`src/rtl/eth_pkg.sv`:
```
// Shared Ethernet constants, TX framer state type and FCS byte helper.
package eth_pkg;

  localparam logic [7:0]  ETH_PREAMBLE    = 8'h55;
  localparam logic [7:0]  ETH_SFD         = 8'hD5;
  localparam logic [31:0] CRC32_POLY_REFL = 32'hEDB88320;
  localparam logic [31:0] CRC32_INIT      = 32'hFFFFFFFF;

  typedef enum logic [2:0] {
    StIdle,
    StPreamble,
    StSfd,
    StData,
    StPad,
    StFcs,
    StIfg,
    StAbort
  } tx_state_t;

  // FCS is the inverted CRC register, sent least-significant byte first.
  function automatic logic [7:0] fcs_byte(input logic [31:0] crc, input logic [1:0] idx);
    logic [31:0] shifted;
    shifted = (~crc) >> {idx, 3'b000};
    return shifted[7:0];
  endfunction

endpackage

```
`src/rtl/crc32_d8.sv`:
```
// Combinational CRC-32 update for one byte, reflected polynomial, LSB of the byte first.
// Shared with the RX FCS checker.
module crc32_d8
  import eth_pkg::*;
(
  input  logic [31:0] crc_in,
  input  logic [7:0]  data,
  output logic [31:0] crc_out
);

  logic [31:0] c;

  // Eight serial LFSR steps unrolled into one combinational stage.
  always_comb begin
    c = crc_in;
    for (int i = 0; i < 8; i++) begin
      if (c[0] ^ data[i]) begin
        c = (c >> 1) ^ CRC32_POLY_REFL;
      end else begin
        c = c >> 1;
      end
    end
    crc_out = c;
  end

endmodule

```
`src/rtl/eth_tx_framer.sv`:
```
// Ethernet TX framer: wraps an upstream packet stream with preamble, SFD, zero padding and
// CRC-32 FCS onto a GMII-style byte bus, aborts on underrun/oversize and enforces the IFG.
module eth_tx_framer
  import eth_pkg::*;
#(
  parameter int unsigned PREAMBLE_BYTES = 7,
  parameter int unsigned MIN_FRAME      = 64,
  parameter int unsigned MAX_FRAME      = 1518,
  parameter int unsigned IFG_BYTES      = 12
) (
  input  logic        clk,
  input  logic        rst,
  input  logic [7:0]  s_data,
  input  logic        s_valid,
  input  logic        s_last,
  output logic        s_ready,
  output logic [7:0]  txd,
  output logic        tx_en,
  output logic        tx_er,
  output logic        busy,
  output logic [15:0] frame_cnt,
  output logic [15:0] err_cnt
);

  // Pad target and payload limit both exclude the 4 FCS bytes.
  localparam int unsigned PadTargetInt = (MIN_FRAME > 4) ? MIN_FRAME - 4 : 0;
  localparam int unsigned MaxLenInt    = MAX_FRAME - 4;
  localparam logic [10:0] PadTarget    = PadTargetInt[10:0];
  localparam logic [10:0] MaxLen       = MaxLenInt[10:0];

  localparam int unsigned IfgW = $clog2(IFG_BYTES + 1);
  localparam int unsigned PreW = $clog2(PREAMBLE_BYTES + 1);
  localparam logic [IfgW-1:0] IfgLast = IfgW'(IFG_BYTES - 1);
  localparam logic [PreW-1:0] PreLast = PreW'(PREAMBLE_BYTES);
  localparam logic [PreW-1:0] PreOne  = PreW'(1);

  tx_state_t       state_q;
  logic [7:0]      txd_q;
  logic            tx_en_q;
  logic            tx_er_q;
  logic            busy_q;
  logic [15:0]     frame_cnt_q;
  logic [15:0]     err_cnt_q;
  logic [31:0]     crc_q;
  logic [10:0]     len_q;
  logic [PreW-1:0] pre_cnt_q;
  logic [2:0]      fcs_idx_q;
  logic [IfgW-1:0] ifg_cnt_q;
  // Set while the remainder of an aborted packet is still being swallowed.
  logic            drain_q;

  logic [7:0]  crc_byte;
  logic [31:0] crc_next;
  logic [10:0] len_inc;

  // Pad bytes enter the CRC as zeros; otherwise the accepted input byte does.
  assign crc_byte = (state_q == StPad) ? 8'h00 : s_data;
  assign len_inc  = len_q + 11'd1;

  crc32_d8 u_crc (
    .crc_in  (crc_q),
    .data    (crc_byte),
    .crc_out (crc_next)
  );

  // Ready is decoded from state: open from the SFD cycle through the payload, and during
  // the post-abort drain.
  always_comb begin
    s_ready = 1'b0;
    case (state_q)
      StSfd, StData:  s_ready = 1'b1;
      StAbort, StIfg: s_ready = drain_q;
      default:        s_ready = 1'b0;
    endcase
  end

  // Framing FSM with all bus outputs and counters registered.
  always_ff @(posedge clk) begin
    if (rst) begin
      state_q     <= StIdle;
      txd_q       <= 8'h00;
      tx_en_q     <= 1'b0;
      tx_er_q     <= 1'b0;
      busy_q      <= 1'b0;
      frame_cnt_q <= 16'h0000;
      err_cnt_q   <= 16'h0000;
      crc_q       <= CRC32_INIT;
      len_q       <= 11'd0;
      pre_cnt_q   <= '0;
      fcs_idx_q   <= 3'd0;
      ifg_cnt_q   <= '0;
      drain_q     <= 1'b0;
    end else begin
      unique case (state_q)
        StIdle: begin
          if (s_valid) begin
            state_q   <= StPreamble;
            tx_en_q   <= 1'b1;
            txd_q     <= ETH_PREAMBLE;
            crc_q     <= CRC32_INIT;
            len_q     <= 11'd0;
            pre_cnt_q <= PreOne;
            busy_q    <= 1'b1;
          end
        end

        StPreamble: begin
          if (pre_cnt_q == PreLast) begin
            txd_q   <= ETH_SFD;
            state_q <= StSfd;
          end else begin
            txd_q     <= ETH_PREAMBLE;
            pre_cnt_q <= pre_cnt_q + 1'b1;
          end
        end

        StSfd, StData: begin
          if (!s_valid) begin
            // Underrun: the PHY cannot be stalled, so poison the frame.
            txd_q   <= 8'h00;
            tx_er_q <= 1'b1;
            drain_q <= 1'b1;
            state_q <= StAbort;
          end else if (len_q == MaxLen) begin
            // Oversize: this byte is consumed but discarded.
            txd_q   <= 8'h00;
            tx_er_q <= 1'b1;
            drain_q <= ~s_last;
            state_q <= StAbort;
          end else begin
            txd_q   <= s_data;
            crc_q   <= crc_next;
            len_q   <= len_inc;
            state_q <= StData;
            if (s_last) begin
              fcs_idx_q <= 3'd0;
              state_q   <= (len_inc < PadTarget) ? StPad : StFcs;
            end
          end
        end

        StPad: begin
          txd_q <= 8'h00;
          crc_q <= crc_next;
          len_q <= len_inc;
          if (len_inc == PadTarget) begin
            fcs_idx_q <= 3'd0;
            state_q   <= StFcs;
          end
        end

        StFcs: begin
          // First FCS cycle still shows the last data/pad byte, hence index 4 ends it.
          if (fcs_idx_q == 3'd4) begin
            tx_en_q     <= 1'b0;
            txd_q       <= 8'h00;
            frame_cnt_q <= frame_cnt_q + 16'd1;
            ifg_cnt_q   <= '0;
            state_q     <= StIfg;
          end else begin
            txd_q     <= fcs_byte(crc_q, fcs_idx_q[1:0]);
            fcs_idx_q <= fcs_idx_q + 3'd1;
          end
        end

        StAbort: begin
          tx_en_q   <= 1'b0;
          tx_er_q   <= 1'b0;
          txd_q     <= 8'h00;
          err_cnt_q <= err_cnt_q + 16'd1;
          ifg_cnt_q <= '0;
          state_q   <= StIfg;
          if (drain_q && s_valid && s_last) begin
            drain_q <= 1'b0;
          end
        end

        StIfg: begin
          // Gap cycles are only counted once the aborted packet has fully drained.
          if (drain_q) begin
            if (s_valid && s_last) begin
              drain_q <= 1'b0;
            end
          end else if (ifg_cnt_q == IfgLast) begin
            if (s_valid) begin
              state_q   <= StPreamble;
              tx_en_q   <= 1'b1;
              txd_q     <= ETH_PREAMBLE;
              crc_q     <= CRC32_INIT;
              len_q     <= 11'd0;
              pre_cnt_q <= PreOne;
            end else begin
              state_q <= StIdle;
              busy_q  <= 1'b0;
            end
          end else begin
            ifg_cnt_q <= ifg_cnt_q + 1'b1;
          end
        end

        default: begin
          state_q <= StIdle;
          tx_en_q <= 1'b0;
          tx_er_q <= 1'b0;
          busy_q  <= 1'b0;
        end
      endcase
    end
  end

  assign txd       = txd_q;
  assign tx_en     = tx_en_q;
  assign tx_er     = tx_er_q;
  assign busy      = busy_q;
  assign frame_cnt = frame_cnt_q;
  assign err_cnt   = err_cnt_q;

endmodule
```
`config.mk`:
```
export PLATFORM = asap7
export DESIGN_NAME = eth_tx_framer
export DESIGN_NICKNAME = d
export VERILOG_FILES = /design/src/rtl/eth_pkg.sv /design/src/rtl/crc32_d8.sv /design/src/rtl/eth_tx_framer.sv
export SDC_FILE = /design/constraint.sdc
export NUM_CORES = 1
export LEC_CHECK = 0
export ABC_CLOCK_PERIOD_IN_PS = 525
export BUFFER_PORTS_ARGS = -buffer_cell BUFx2_ASAP7_75t_R
export CAP_MARGIN = 10
export CORE_MARGIN = 1
export CORE_UTILIZATION = 50
export CORNER = BC
export CTS_CLUSTER_DIAMETER = 15
export DETAILED_ROUTE_END_ITERATION = 10
export PLACE_DENSITY_LB_ADDON = 0.2
export SYNTH_ARGS = -nofsm -noshare
export SYNTH_HDL_FRONTEND = slang
export SYNTH_SLANG_ARGS = --single-unit
export TNS_END_PERCENT = 100
```
`constraint.sdc`:
```
# times in ps, capacitances in fF
create_clock -name clk -period 525 [get_ports clk]
set_clock_uncertainty 10 [all_clocks]
set_input_delay 78.75 -clock clk [delete_from_list [all_inputs] [get_ports clk]]
set_output_delay 78.75 -clock clk [all_outputs]
set_load 0.5 [all_outputs]
```
# Word-level counts from Yosys, hierarchy flattened
# Cells that the tools add are included.
# W data, S select, Z words.
dict set report totals {
  out_inout_bits 44
  in_bits 12
  wordCells 168
  regBits 100
}
dict set report op_classes {
  n_eq_ne 27
  magnitude_cmp 1
  muxes 76
  n_bitwise 18
  n_reduce_logical 26
  shift 1
  add_sub_neg 6
}
# op count
set ops {}
lappend ops {{$mux W32} 13}
lappend ops {{$pmux W32 S4} 1}
lappend ops {{$not A13 Y14} 8}
lappend ops {{$mux W8} 8}
lappend ops {{$mux W11} 5}
lappend ops {{$mux W3} 18}
lappend ops {{$pmux W8 S6} 1}
lappend ops {{$pmux W11 S4} 1}
lappend ops {{$add A16 B1 Y16 const B} 2}
lappend ops {{$not A32 Y32} 1}
lappend ops {{$shr A32 B5 Y8} 1}
lappend ops {{$ne A2 B2 Y1 const B} 13}
lappend ops {{$pmux W3 S7} 1}
lappend ops {{$eq A3 B3 Y1 const B} 6}
lappend ops {{$pmux W3 S3} 2}
lappend ops {{$mux W1} 17}
lappend ops {{$mux W4} 3}
lappend ops {{$pmux W4 S3} 1}
lappend ops {{$reduce_and A4 Y1} 3}
lappend ops {{$reduce_and A6 Y1} 2}
lappend ops {{$reduce_bool A3 Y1} 4}
lappend ops {{$add A11 B1 Y11 const B} 1}
lappend ops {{$eq A11 B11 Y1 const B} 1}
lappend ops {{$eq A11 B6 Y1 const B} 1}
lappend ops {{21 further kinds} 41}

# Depth between registers and ports, before layout
# Gate-level depths: netlist (run 1).
dict set report depth {
  ltp_word 21
  ltp_mapped 11
  ltp_nobuf 8
}

# Modules after synthesis
# A second synthesis (run 1) with hierarchy kept.
dict set report unflattened {
  cells_unflattened 693
  hier_area_um2 88.369
}
# mod seq_area_each_um2 cells_per_inst instances area_each_um2
set by_module_without_submodules {}
lappend by_module_without_submodules {eth_tx_framer 29.160 621 1 76.735}
lappend by_module_without_submodules {crc32_d8 0.000 72 1 11.635}

# Least setup slack after synthesis (run 1)
# Ideal clock, no wire load.
dict set report synth_path {
  path_type {register to register}
  from {register state_q[2]}
  to {register err_cnt_q[15] (netlist: err_cnt[15])}
  path_slack_ps 208.3
  stages_incl_launch_ff 10
  arrival_ps 291.7
  n_path_buf 1
  path_cell_list {DFFHQNx1 -> BUFx6f -> OR4x1 -> OR4x1 -> OR4x1 -> OR4x1 -> OR4x1 -> OR3x1 -> XNOR2x1 -> AND2x2}
}
dict set report synth_via {
  elab_chain_len 1
}
# element line_no
set synth_rtl {}
lappend synth_rtl {{start, declared} eth_tx_framer.sv:37} ;# tx_state_t state_q;
lappend synth_rtl {{start signal, assigned} eth_tx_framer.sv:80} ;# state_q <= StIdle;
lappend synth_rtl {{start signal, assigned} eth_tx_framer.sv:97} ;# state_q <= StPreamble;
lappend synth_rtl {{start signal, assigned} eth_tx_framer.sv:110} ;# state_q <= StSfd;
lappend synth_rtl {{$eq A3 B3 Y1} eth_tx_framer.sv:94} ;# unique case (state_q)
lappend synth_rtl {{end signal, assigned} eth_tx_framer.sv:170} ;# err_cnt_q <= err_cnt_q + 16'd1;
lappend synth_rtl {{end, declared} eth_tx_framer.sv:43} ;# logic [15:0] err_cnt_q;
# No other way between the ends.
# A chain may end at the register's enable or synchronous reset.

# Worst setup path after layout (run 1)
dict set report layout_path {
  from {register state_q[1]}
  to {register frame_cnt_q[13] (netlist: frame_cnt[13])}
}
dict set report layout_via {
  elab_chain_len 2
}
# element line_no
set layout_rtl {}
lappend layout_rtl {{$eq A3 B3 Y1} eth_tx_framer.sv:94}
lappend layout_rtl {{$reduce_and A2 Y1 (no line)} --}
lappend layout_rtl {{end signal, assigned} eth_tx_framer.sv:157} ;# frame_cnt_q <= frame_cnt_q + 16'd1;
lappend layout_rtl {{end, declared} eth_tx_framer.sv:42} ;# logic [15:0] frame_cnt_q;
# No other way between the ends.

==> metrics.md, run 1 <==
| Metric | Value |
|---|---|
| Status | finished clean |
| Fraction of registers with async set/reset | 0% |
| DIE AREA | 236 um2 |
| Cells after synthesis | 703 |
| CP Launch Type | register |
| Yosys cell types | 33 |
| Arr. time, crit path | 423 ps |
| Sequential power share | 25.0% |
| Starting Density | 50.6% |
| Max cap viols | 0 |
| Power density over the cells | 19500 nW/um2 |
| Max clock buf depth | 2 |
| Fmax | 2.56 GHz |
| CTS resizes | 0 |
| Htree depth | 3 |
| HP Class | reg -> reg |
| Port bufs | 55 |
| Switching Power | 670 uW |
| Layout Cells excl Fill | 839 |
| Placed cell count | 824 |
| Sw Share | 36.0% |
| Drt total wl | 1.70 mm |
| Int Pwr | 1190 uW |
| Final period util | 74.3% |
| Clock-pin slew on the worst setup and hold paths | 23 ps |
| FP Rows | 49 |
| Share of layout cells above drive strength 1 | 35.2% |
| Clk pwr share | 9.5% |
| Clk root buf | BUFx4 |
| Storage cell area | 29.2 um2 |
| Unrepaired setup endpoints after global routing | false |
| GRT Util Overall | 8.90% |
| Slew @ Worst Pin | 127 ps |
| Layout Utilization | 54.2% |
| CP Capture Type | register |
| Core box area | 176 um2 |
| Seq/Total Area, Yosys | 32.6% |
| WS Path Type | reg -> reg |
| Peak supply drop | 6320 uV |
| Vias per cell | 7.18 |
| Clk sinks | 100 |
| Cts bufs inserted | 9 |
| Slew Viols, Final | 0 |
| First-pass GRT wire length | 2.68 mm |
| Setup violations, final | 0 |
| Total grt overflow | 0 |
| Worst Path Required | 558 ps |
| Relative slew slack | 60.2% |
| DR vias | 6020 |
| CTS tree | built |
| Setup Buffers After CTS | 0 |
| Setup TNS | 0 ps |
| Seq cells post-synth | 100 |
| Post-Syn Area | 89.4 um2 |
| Comb power frac | 65.4% |
| Synth warn | 1 |
| Leak | 0.0631 uW |
| Largest fanout on the critical path | 18 |
| I/O pin count | 56 |
| Final hold viol count | 0 |
| CTS Hold Bufs | 0 |
| Final RePlAce weighted congestion | 0.539 |
| Remaining DRCs | 0 |
| Hpwl dp | 1.25 mm |
| Post-route ant nets | 0 |
| DIE WIDTH | 15.4 um |
| Largest net degree at the start of global routing | 36 |
| Net Count, Synth | 715 |
| Drt pass-1 iters | 4 |
| Ys flop type | DFFHQNx1 |
| Tmin final | 390 ps |
| Fillers | 900 |
| Antenna diode count | 0 |
| Area occupied by multi-input gates | 53.9 um2 |
| Die H | 15.4 um |
| Hold slack final | 37.8 ps |
| Wirelength per Cell | 2.03 um |
| Area growth from synthesis to layout | 7.10% |
| Layout net count | 749 |
| Skew-Pair Late Insertion Delay | 50 ps |
| DRT iter0 DRCs | 101 |
| Syn avg cell area | 0.127 um2 |
| Overall power | 1860 uW |
| Via count of the first global-routing pass | 5487 |
[path summary, 6_finish.rpt]
kind,start,end,slack [ps],cells after the start
max,state_q[1]$_SDFFE_PP0P_,frame_cnt[13]$_SDFFE_PP0P_,135,8
min,tx_er$_SDFFE_PP0P_,tx_er$_SDFFE_PP0P_,38,2
max reg2reg,state_q[1]$_SDFFE_PP0P_,frame_cnt[13]$_SDFFE_PP0P_,135,8
min reg2reg,tx_er$_SDFFE_PP0P_,tx_er$_SDFFE_PP0P_,38,2
[per-stage QoR]
| stage | cell area, um2 | setup slack, ps |
|---|---|---|
| after floorplan | 89.4 | 208 |
| after global placement | 93.9 | 143 |
| after detailed placement | 93.9 | 137 |
| after CTS | 95.7 | 139 |
| after global routing | 95.7 | 127 |
| final | 95.7 | 135 |
[sequential cells by signal, indices dropped and copies added (netlist names), 3 cells and up]
name / count
txd: 8
ifg_cnt_q: 4
len_q: 11
state_q: 3
fcs_idx_q: 3
frame_cnt: 16
err_cnt: 16
pre_cnt_q: 3
crc_q: 32
[cell type report]
| class | instances | share of cell area, % |
|---|---|---|
| Tap cell | 98 | 2.99 |
| Clock buffer | 11 | 1.49 |
| Clock inverter | 4 | 0.396 |
| Multi-Input combinational cell | 486 | 56.3 |
| Inverter | 79 | 3.61 |
| Timing Repair Buffer | 61 | 4.74 |
| Sequential cell | 100 | 30.5 |
[placed cells by master (no fill, tap or decap), drive strengths merged, types with 17 or more instances in the layout]
master,n
OR3,42
XNOR2,70
OA211,17
AND3,32
OA21,18
OR2,19
AO21,45
OR4,20
AND2,36
NAND2,69
INV,83
BUF,72
NOR2,22
DFFHQN,100
[power by group through the flow]
stage | combinational [uW] | clock, uW | sequential (uW)
after global routing | 1260 | 187 | 471
after global placement | 1200 | 0 | 478
final | 1220 | 178 | 466
after detailed placement | 1210 | 0 | 479
after floorplan | 1160 | 0 | 447
after CTS | 1220 | 180 | 466
[kinds of logic (layout without fill, tap and decap cells)]
kind of cell               after synthesis  after routing  share of synthesized area (%)
DFF                                    100            100                           32.6
and+or+nand+nor                        249            249                           25.0
adders and majority gates                1              1                          0.147
AOI/OAI and AO/OA                      150            150                           19.7
xor gates and xnor gates                86             86                           15.4
buffers and inverters                  117            155                           7.06
[cells in the mapped netlist (17+ instances only)]
cell	count	area (um2)
OR4x1	20	2.04
XNOR2x2	69	11.1
BUFx2	36	2.62
NOR2x1	22	1.92
OR2x2	19	1.66
OA211x2	17	1.98
AND3x1	32	2.80
OA21x2	18	1.84
OR3x1	42	3.67
AND2x2	36	3.15
INVx1	79	3.46
DFFHQNx1	100	29.2
NAND2x1	69	6.04
AO21x1	45	3.94
[worst max-delay path, cell delays in order (launching register included)]
cell and delay [ps]:
DFFHQNx1 73, INVx1 64, OR5x1 59, OR3x1 33
OR4x1 33, OR3x1 32, OR4x1 37, XNOR2x2 24
AND2x2 14
[per-layer routing]
layer	part of all wire (%)	vias to the layer above	GRT usage [%]	wire [um]
M5	2.8	0	2.59	47
M2	42	3262	21.6	715
M6	0	0	0	0
M7	0	-	0	0
M3	47	293	17.4	806
M4	7.9	48	1.74	134
M1	-	2417	-	-
(Power assumes the default switching activity.)
==> run 2, diff against run 1 <==
--- a/config.mk
+++ b/config.mk
@@ -5,7 +5,8 @@
 export SDC_FILE = /design/constraint.sdc
 export NUM_CORES = 1
 export LEC_CHECK = 0
-export ABC_CLOCK_PERIOD_IN_PS = 525
+export ABC_AREA = 1
+export ABC_CLOCK_PERIOD_IN_PS = 380
 export BUFFER_PORTS_ARGS = -buffer_cell BUFx2_ASAP7_75t_R
 export CAP_MARGIN = 10
 export CORE_MARGIN = 1
==> constraint.sdc (replaced) <==
# times in ps, capacitances in fF
create_clock -name clk -period 380 [get_ports clk]
set_clock_uncertainty 10 [all_clocks]
set_input_delay 57 -clock clk [delete_from_list [all_inputs] [get_ports clk]]
set_output_delay 57 -clock clk [all_outputs]
set_load 0.5 [all_outputs]
==> metrics.md, run 2 <==
| Metric | Value |
|---|---|
| Status | finished clean |
| Post-route ant nets | 0 |
| Tmin final | 326 ps |
| Wirelength per Cell | 2.05 um |
| Arr. time, crit path | 352 ps |
| First-pass GRT wire length | 3.16 mm |
| CP Cell Sequence | INVx3 -> NAND2x1 -> AND3x1 -> NAND2x1 -> AO21x1 -> NOR2x2 -> BUFx3 -> OA21x2 -> NOR2x1 -> OAI21x1 |
| Slew Viols, Final | 0 |
| Place WS | 63.7 ps |
| Min-Delay Endpoint | txd[0]$_SDFFE_PP0P_ |
| Via count of the first global-routing pass | 6433 |
| R2R Setup Slk | 54 ps |
| Seq cells post-synth | 100 |
| Highest-count cells in the layout ignoring fill and taps | INVx1, AO21x1, DFFHQNx1, NAND2x1, XOR2x2 |
| Power density over the cells | 23100 nW/um2 |
| DRT iter0 DRCs | 104 |
| Drt pass-1 iters | 4 |
| Relative slew slack | 69.5% |
| Cells after synthesis | 818 |
| Total grt overflow | 0 |
| DIE AREA | 256 um2 |
| Share of layout cells above drive strength 1 | 27.1% |
| Slowest stage delay, CP | 72 ps |
| Share of the synthesized area in the top cell type | 29.8% |
| Drt total wl | 1.99 mm |
| Most common cell after layout, fill and taps aside | INVx1 |
| Remaining DRCs | 0 |
| Worst r2r src | state_q[1]$_SDFFE_PP0P_ |
| Storage cell area | 29.2 um2 |
| Max clock buf depth | 2 |
| I/O pin count | 56 |
| DR vias | 6874 |
| Post-synth top cells | INVx1, AO21x1, DFFHQNx1, NAND2x1, XOR2x2 |
| Die H | 16.0 um |
| CP Launch Type | register |
| Core box area | 192 um2 |
| CTS Hold Bufs | 0 |
| Hpwl dp | 1.49 mm |
| Ys flop type | DFFHQNx1 |
| Worst path slowest cell | DFFHQNx1 |
| HP Start | s_data[0] |
| GRT Util Overall | 9.38% |
| Yosys cell types | 38 |
| Final period util | 85.9% |
| Most common cell in the netlist | INVx1 |
| Synth warn | 1 |
| Fmax | 3.06 GHz |
| WL M3 | 996 um |
| Top reg by flops | crc_q |
| Clk sinks | 100 |
| Setup violations, final | 0 |
| Syn avg cell area | 0.120 um2 |
| Final worst slack | 53.7 ps |
| Setup TNS | 0 ps |
| Antenna diode count | 0 |
| Layout net count | 873 |
| Net Count, Synth | 830 |
| Post-Syn Area | 97.9 um2 |
| Area occupied by multi-input gates | 60.9 um2 |
| Skew-Pair Late Insertion Delay | 50 ps |
| Largest net degree at the start of global routing | 43 |
| Hold path depth | 3 |
| Starting Density | 51.0% |
| Max FFs per register | 32 |
| CP Capture Type | register |
| WS Path Type | reg -> reg |
| Setup Buffers After CTS | 0 |
| Crit path top cell by count | NAND2x1 |
| Reg2reg path depth | 10 |
| Port bufs | 55 |
| Clock-pin slew on the worst setup and hold paths | 22 ps |
| Seq/Total Area, Yosys | 29.8% |
| HP Class | in -> reg |
| FP Rows | 51 |
| Area growth from synthesis to layout | 7.15% |
| Worst Path Required | 406 ps |
| Final hold viol count | 0 |
| Slew @ Worst Pin | 97.5 ps |
| CTS resizes | 0 |
| Yosys top cell by area | DFFHQNx1 |
| Top post-synthesis cells by area | DFFHQNx1, XOR2x2, AO21x1, NAND2x1, NOR2x1 |
| Htree depth | 3 |
| Peak supply drop | 9010 uV |
| Max cap viols | 0 |
| Final RePlAce weighted congestion | 0.563 |
| Reg-to-Reg End | crc_q[2]$_SDFFE_PP1P_ |
| Routed length on M2 | 791 um |
| Largest fanout on the critical path | 42 |
| Cts bufs inserted | 9 |
| M4 Wirelength | 154 um |
| Unrepaired setup endpoints after global routing | false |
| DIE WIDTH | 16.0 um |
| Fillers | 1023 |
| CTS tree | built |
| Fraction of registers with async set/reset | 0% |
| Clk root buf | BUFx4 |
| Leak | 0.0682 uW |
| Vias per cell | 7.11 |
## run 2: cell types whose count changed after synthesis, sizes merged, moves of 22 or more
| cell | previous run | this run |
|---|---|---|
| NOR2 | 22 | 62 |
| AOI21 | 10 | 32 |
| NAND2 | 69 | 97 |
| XOR2 | 16 | 66 |
| AO21 | 45 | 105 |
| XNOR2 | 70 | 13 |
| OR3 | 42 | 0 |
| OAI21 | 16 | 42 |
| INV | 79 | 117 |
## run 2: worst max-delay path by stage
| stage | slack, ps | endpoint | from | cells past startpoint |
|---|---|---|---|---|
| finish | 54 | crc_q[2]$_SDFFE_PP1P_ | state_q[1]$_SDFFE_PP0P_ | 10 |
| global route | 46 | crc_q[2]$_SDFFE_PP1P_ | state_q[1]$_SDFFE_PP0P_ | 10 |
| CTS | 57 | crc_q[2]$_SDFFE_PP1P_ | state_q[1]$_SDFFE_PP0P_ | 10 |
| detailed placement | 64 | crc_q[2]$_SDFFE_PP1P_ | state_q[1]$_SDFFE_PP0P_ | 9 |
| global placement | 67 | crc_q[2]$_SDFFE_PP1P_ | state_q[1]$_SDFFE_PP0P_ | 9 |
| floorplan | 114 | state_q[0]$_SDFFE_PP0P_ | len_q[1]$_SDFFE_PP0P_ | 11 |
## run 2: report_power, final
group	total (uW)	switching, uW	internal, uW
clock	246	137	109
combinational	1600	803	796
sequential	578	63.3	514
## run 2: layer usage
metal  global-route usage (%)  share of wire (%)  vias up
M5                       2.37                2.3        0
M2                       22.0                 40     3759
M4                       1.59                7.8       42
M6                          0                  0        0
M1                          -                  -     2733
M7                          0                  0        -
M3                       19.4                 50      340
## run 2: cell families (layout without fill, tap and decap cells)
logic type | after synthesis | in the layout | share of synthesized area (%)
simple gates | 253 | 253 | 24.1
flops | 100 | 100 | 29.8
compound gates | 238 | 238 | 25.1
buf+inv | 148 | 195 | 7.98
xor+xnor | 79 | 79 | 13.0
## run 2: layout make-up
class	count	share of cell area, %
Multi-Input combinational cell	570	58.1
Sequential cell	100	27.8
Inverter	117	5.02
Timing Repair Buffer	63	4.54
Tap cell	102	2.83
Clock buffer	13	1.54
Clock inverter	2	0.181
## run 2: critical path: cells and delay by family, from the launching register on
family / cells / cell delay, ps
and+or+nand+nor: 5 / 103
DFF: 1 / 72
buffers and inverters: 2 / 66
AOI/OAI and AO/OA: 3 / 55
## run 2: stage by stage
step	power, uW	cell area, um2	cells	hold slack (ps)	util (%)
final	2420	105	967	23.7	54.7
after global routing	2500	105	967	21.2	54.7
after CTS	2420	105	967	21.3	54.7
after detailed placement	2190	103	952	29.3	53.7
after global placement	2180	103	952	28.9	53.7
after floorplan	2060	97.9	818	27.6	-
==> run 3, diff against run 2 <==
--- a/config.mk
+++ b/config.mk
@@ -15,6 +15,7 @@
 export CTS_CLUSTER_DIAMETER = 15
 export DETAILED_ROUTE_END_ITERATION = 10
 export PLACE_DENSITY_LB_ADDON = 0.2
+export RECOVER_POWER = 50
 export SYNTH_ARGS = -nofsm -noshare
 export SYNTH_HDL_FRONTEND = slang
 export SYNTH_SLANG_ARGS = --single-unit
==> metrics.md, run 3 (synthesized netlist as in run 2, its figures left out) <==
| Metric | Value |
|---|---|
| Skew-Pair Late Insertion Delay | 50 ps |
| Layout net count | 873 |
| DIE WIDTH | 16.0 um |
| Largest fanout on the critical path | 42 |
| Vias per cell | 7.09 |
| I/O pin count | 56 |
| CTS Hold Bufs | 0 |
| Routed length on M2 | 787 um |
| Peak supply drop | 9000 uV |
| Unrepaired setup endpoints after global routing | false |
| DRT iter0 DRCs | 102 |
| Hold slack final | 23.4 ps |
| Remaining DRCs | 0 |
| CP Cell Sequence | INVx1 -> NAND2x1 -> AND3x1 -> NAND2x1 -> AO21x1 -> NOR2x2 -> BUFx3 -> OA21x2 -> NOR2x1 -> OAI21x1 |
| WS Path Type | reg -> reg |
| Layout Cells excl Fill | 967 |
| Drt pass-1 iters | 4 |
| HP Start | s_data[0] |
| Port bufs | 55 |
| Hold path depth | 3 |
| CP Depth | 10 |
| Crit path top cell by count | NAND2x1 |
| Highest-count cells in the layout ignoring fill and taps | INVx1, AO21x1, DFFHQNx1, NAND2x1 |
| CTS tree | built |
| Final period util | 90.8% |
| Hpwl dp | 1.49 mm |
| Max clock buf depth | 2 |
| Total grt overflow | 0 |
| M4 Wirelength | 159 um |
| First-pass GRT wire length | 3.16 mm |
| Place WS | 63.7 ps |
| DIE AREA | 256 um2 |
| Setup violations, final | 0 |
| Max cap viols | 0 |
| CP Launch Type | register |
| WL M3 | 993 um |
| Arr. time, crit path | 371 ps |
| Htree depth | 3 |
| Largest net degree at the start of global routing | 43 |
| Clk root buf | BUFx4 |
| DR vias | 6852 |
| Reg2reg path depth | 10 |
| Final RePlAce weighted congestion | 0.563 |
| Final Cell Area | 105 um2 |
| CTS resizes | 0 |
| Via count of the first global-routing pass | 6433 |
| Starting Density | 51.0% |
| Area growth from synthesis to layout | 7.04% |
| Final worst slack | 34.9 ps |
| Wirelength per Cell | 2.05 um |
| Post-route ant nets | 0 |
| Buf/Inv on CP | 2 |
| Placed cell count | 952 |
| FP Rows | 51 |
| Setup Buffers After CTS | 0 |
| Leak | 0.0681 uW |
| Clk sinks | 100 |
| Cts bufs inserted | 9 |
| Final hold viol count | 0 |
| Worst path slowest cell | DFFHQNx1 |
| Fillers | 1025 |
| Top reg by flops | crc_q |
| Slew @ Worst Pin | 96.9 ps |
| Antenna diode count | 0 |
| Die H | 16.0 um |
| Max FFs per register | 32 |
| Clock-pin slew on the worst setup and hold paths | 22 ps |
| Most common cell after layout, fill and taps aside | INVx1 |
| CP Capture Type | register |
| Power density over the cells | 23100 nW/um2 |
| Setup TNS | 0 ps |
| Share of layout cells above drive strength 1 | 26.7% |
| Worst Path Required | 406 ps |
| Min-Delay Endpoint | txd[0]$_SDFFE_PP0P_ |
| Drt total wl | 1.99 mm |
| R2R Setup Slk | 35 ps |
| Reg-to-Reg End | crc_q[2]$_SDFFE_PP1P_ |
| Worst r2r src | state_q[1]$_SDFFE_PP0P_ |
| Fmax | 2.90 GHz |
| Tmin final | 345 ps |
| Core box area | 192 um2 |
| Family with the most delay on the worst path | simple AND/OR/NAND/NOR gates |
| HP Class | in -> reg |
| Slew Viols, Final | 0 |
| Status | finished clean |
| DP Area | 103 um2 |
| Relative slew slack | 69.7% |
| GRT Util Overall | 9.38% |
| Slowest stage delay, CP | 69 ps |
run 3: changes by cell type in the layout (fill, tap and decap cells not counted):
cell | before | now
INVx1 | 111 | 113
INVx2 | 4 | 3
INVx3 | 2 | 1
NOR2x1 | 60 | 61
NOR2x2 | 2 | 1
run 3: through the flow:
| stage | utilization (%) | total power [uW] |
|---|---|---|
| detailed placement | 53.7 | 2190 |
| finish | 54.6 | 2420 |
| floorplan | - | 2060 |
| global route | 54.6 | 2500 |
| CTS | 54.7 | 2420 |
| global placement | 53.7 | 2180 |
run 3: worst max-delay path by stage:
stage                       startpoint                 endpoint  slack [ps]
2_1_floorplan    len_q[1]$_SDFFE_PP0P_  state_q[0]$_SDFFE_PP0P_         114
3_3_place_gp   state_q[1]$_SDFFE_PP0P_    crc_q[2]$_SDFFE_PP1P_          67
3_5_place_dp   state_q[1]$_SDFFE_PP0P_    crc_q[2]$_SDFFE_PP1P_          64
4_1_cts        state_q[1]$_SDFFE_PP0P_    crc_q[2]$_SDFFE_PP1P_          57
5_1_grt        state_q[1]$_SDFFE_PP0P_    crc_q[2]$_SDFFE_PP1P_          25
6_report       state_q[1]$_SDFFE_PP0P_    crc_q[2]$_SDFFE_PP1P_          35
run 3: final cells by class:
class	instances	area, um2	area share [%]
clock buffers	13	1.62	1.54
clock inverters	2	0.190	0.181
inverters	117	5.22	4.98
multi-input cells	570	60.9	58.1
flip-flops and latches	100	29.2	27.8
well taps	102	2.97	2.84
repair buffers	63	4.77	4.55
run 3: tightest hold or removal path, cell delays in order:
cell and delay, ps:
BUFx2 13, AO21x1 15, AND3x1 10
run 3: power breakdown:
| part | internal, uW | switching, uW |
|---|---|---|
| registers | 514 | 62.8 |
| clock network | 109 | 137 |
| logic | 796 | 802 |
| total | 1420 | 1000 |
run 3: metal layers:
layer  vias to the layer above  share of wire (%)  GRT usage (%)
M1                        2733                  -              -
M2                        3731                 40           22.0
M3                         344                 50           19.4
M4                          44                8.0           1.59
M5                           0                2.3           2.37
M6                           0                  0              0
M7                           -                  0              0
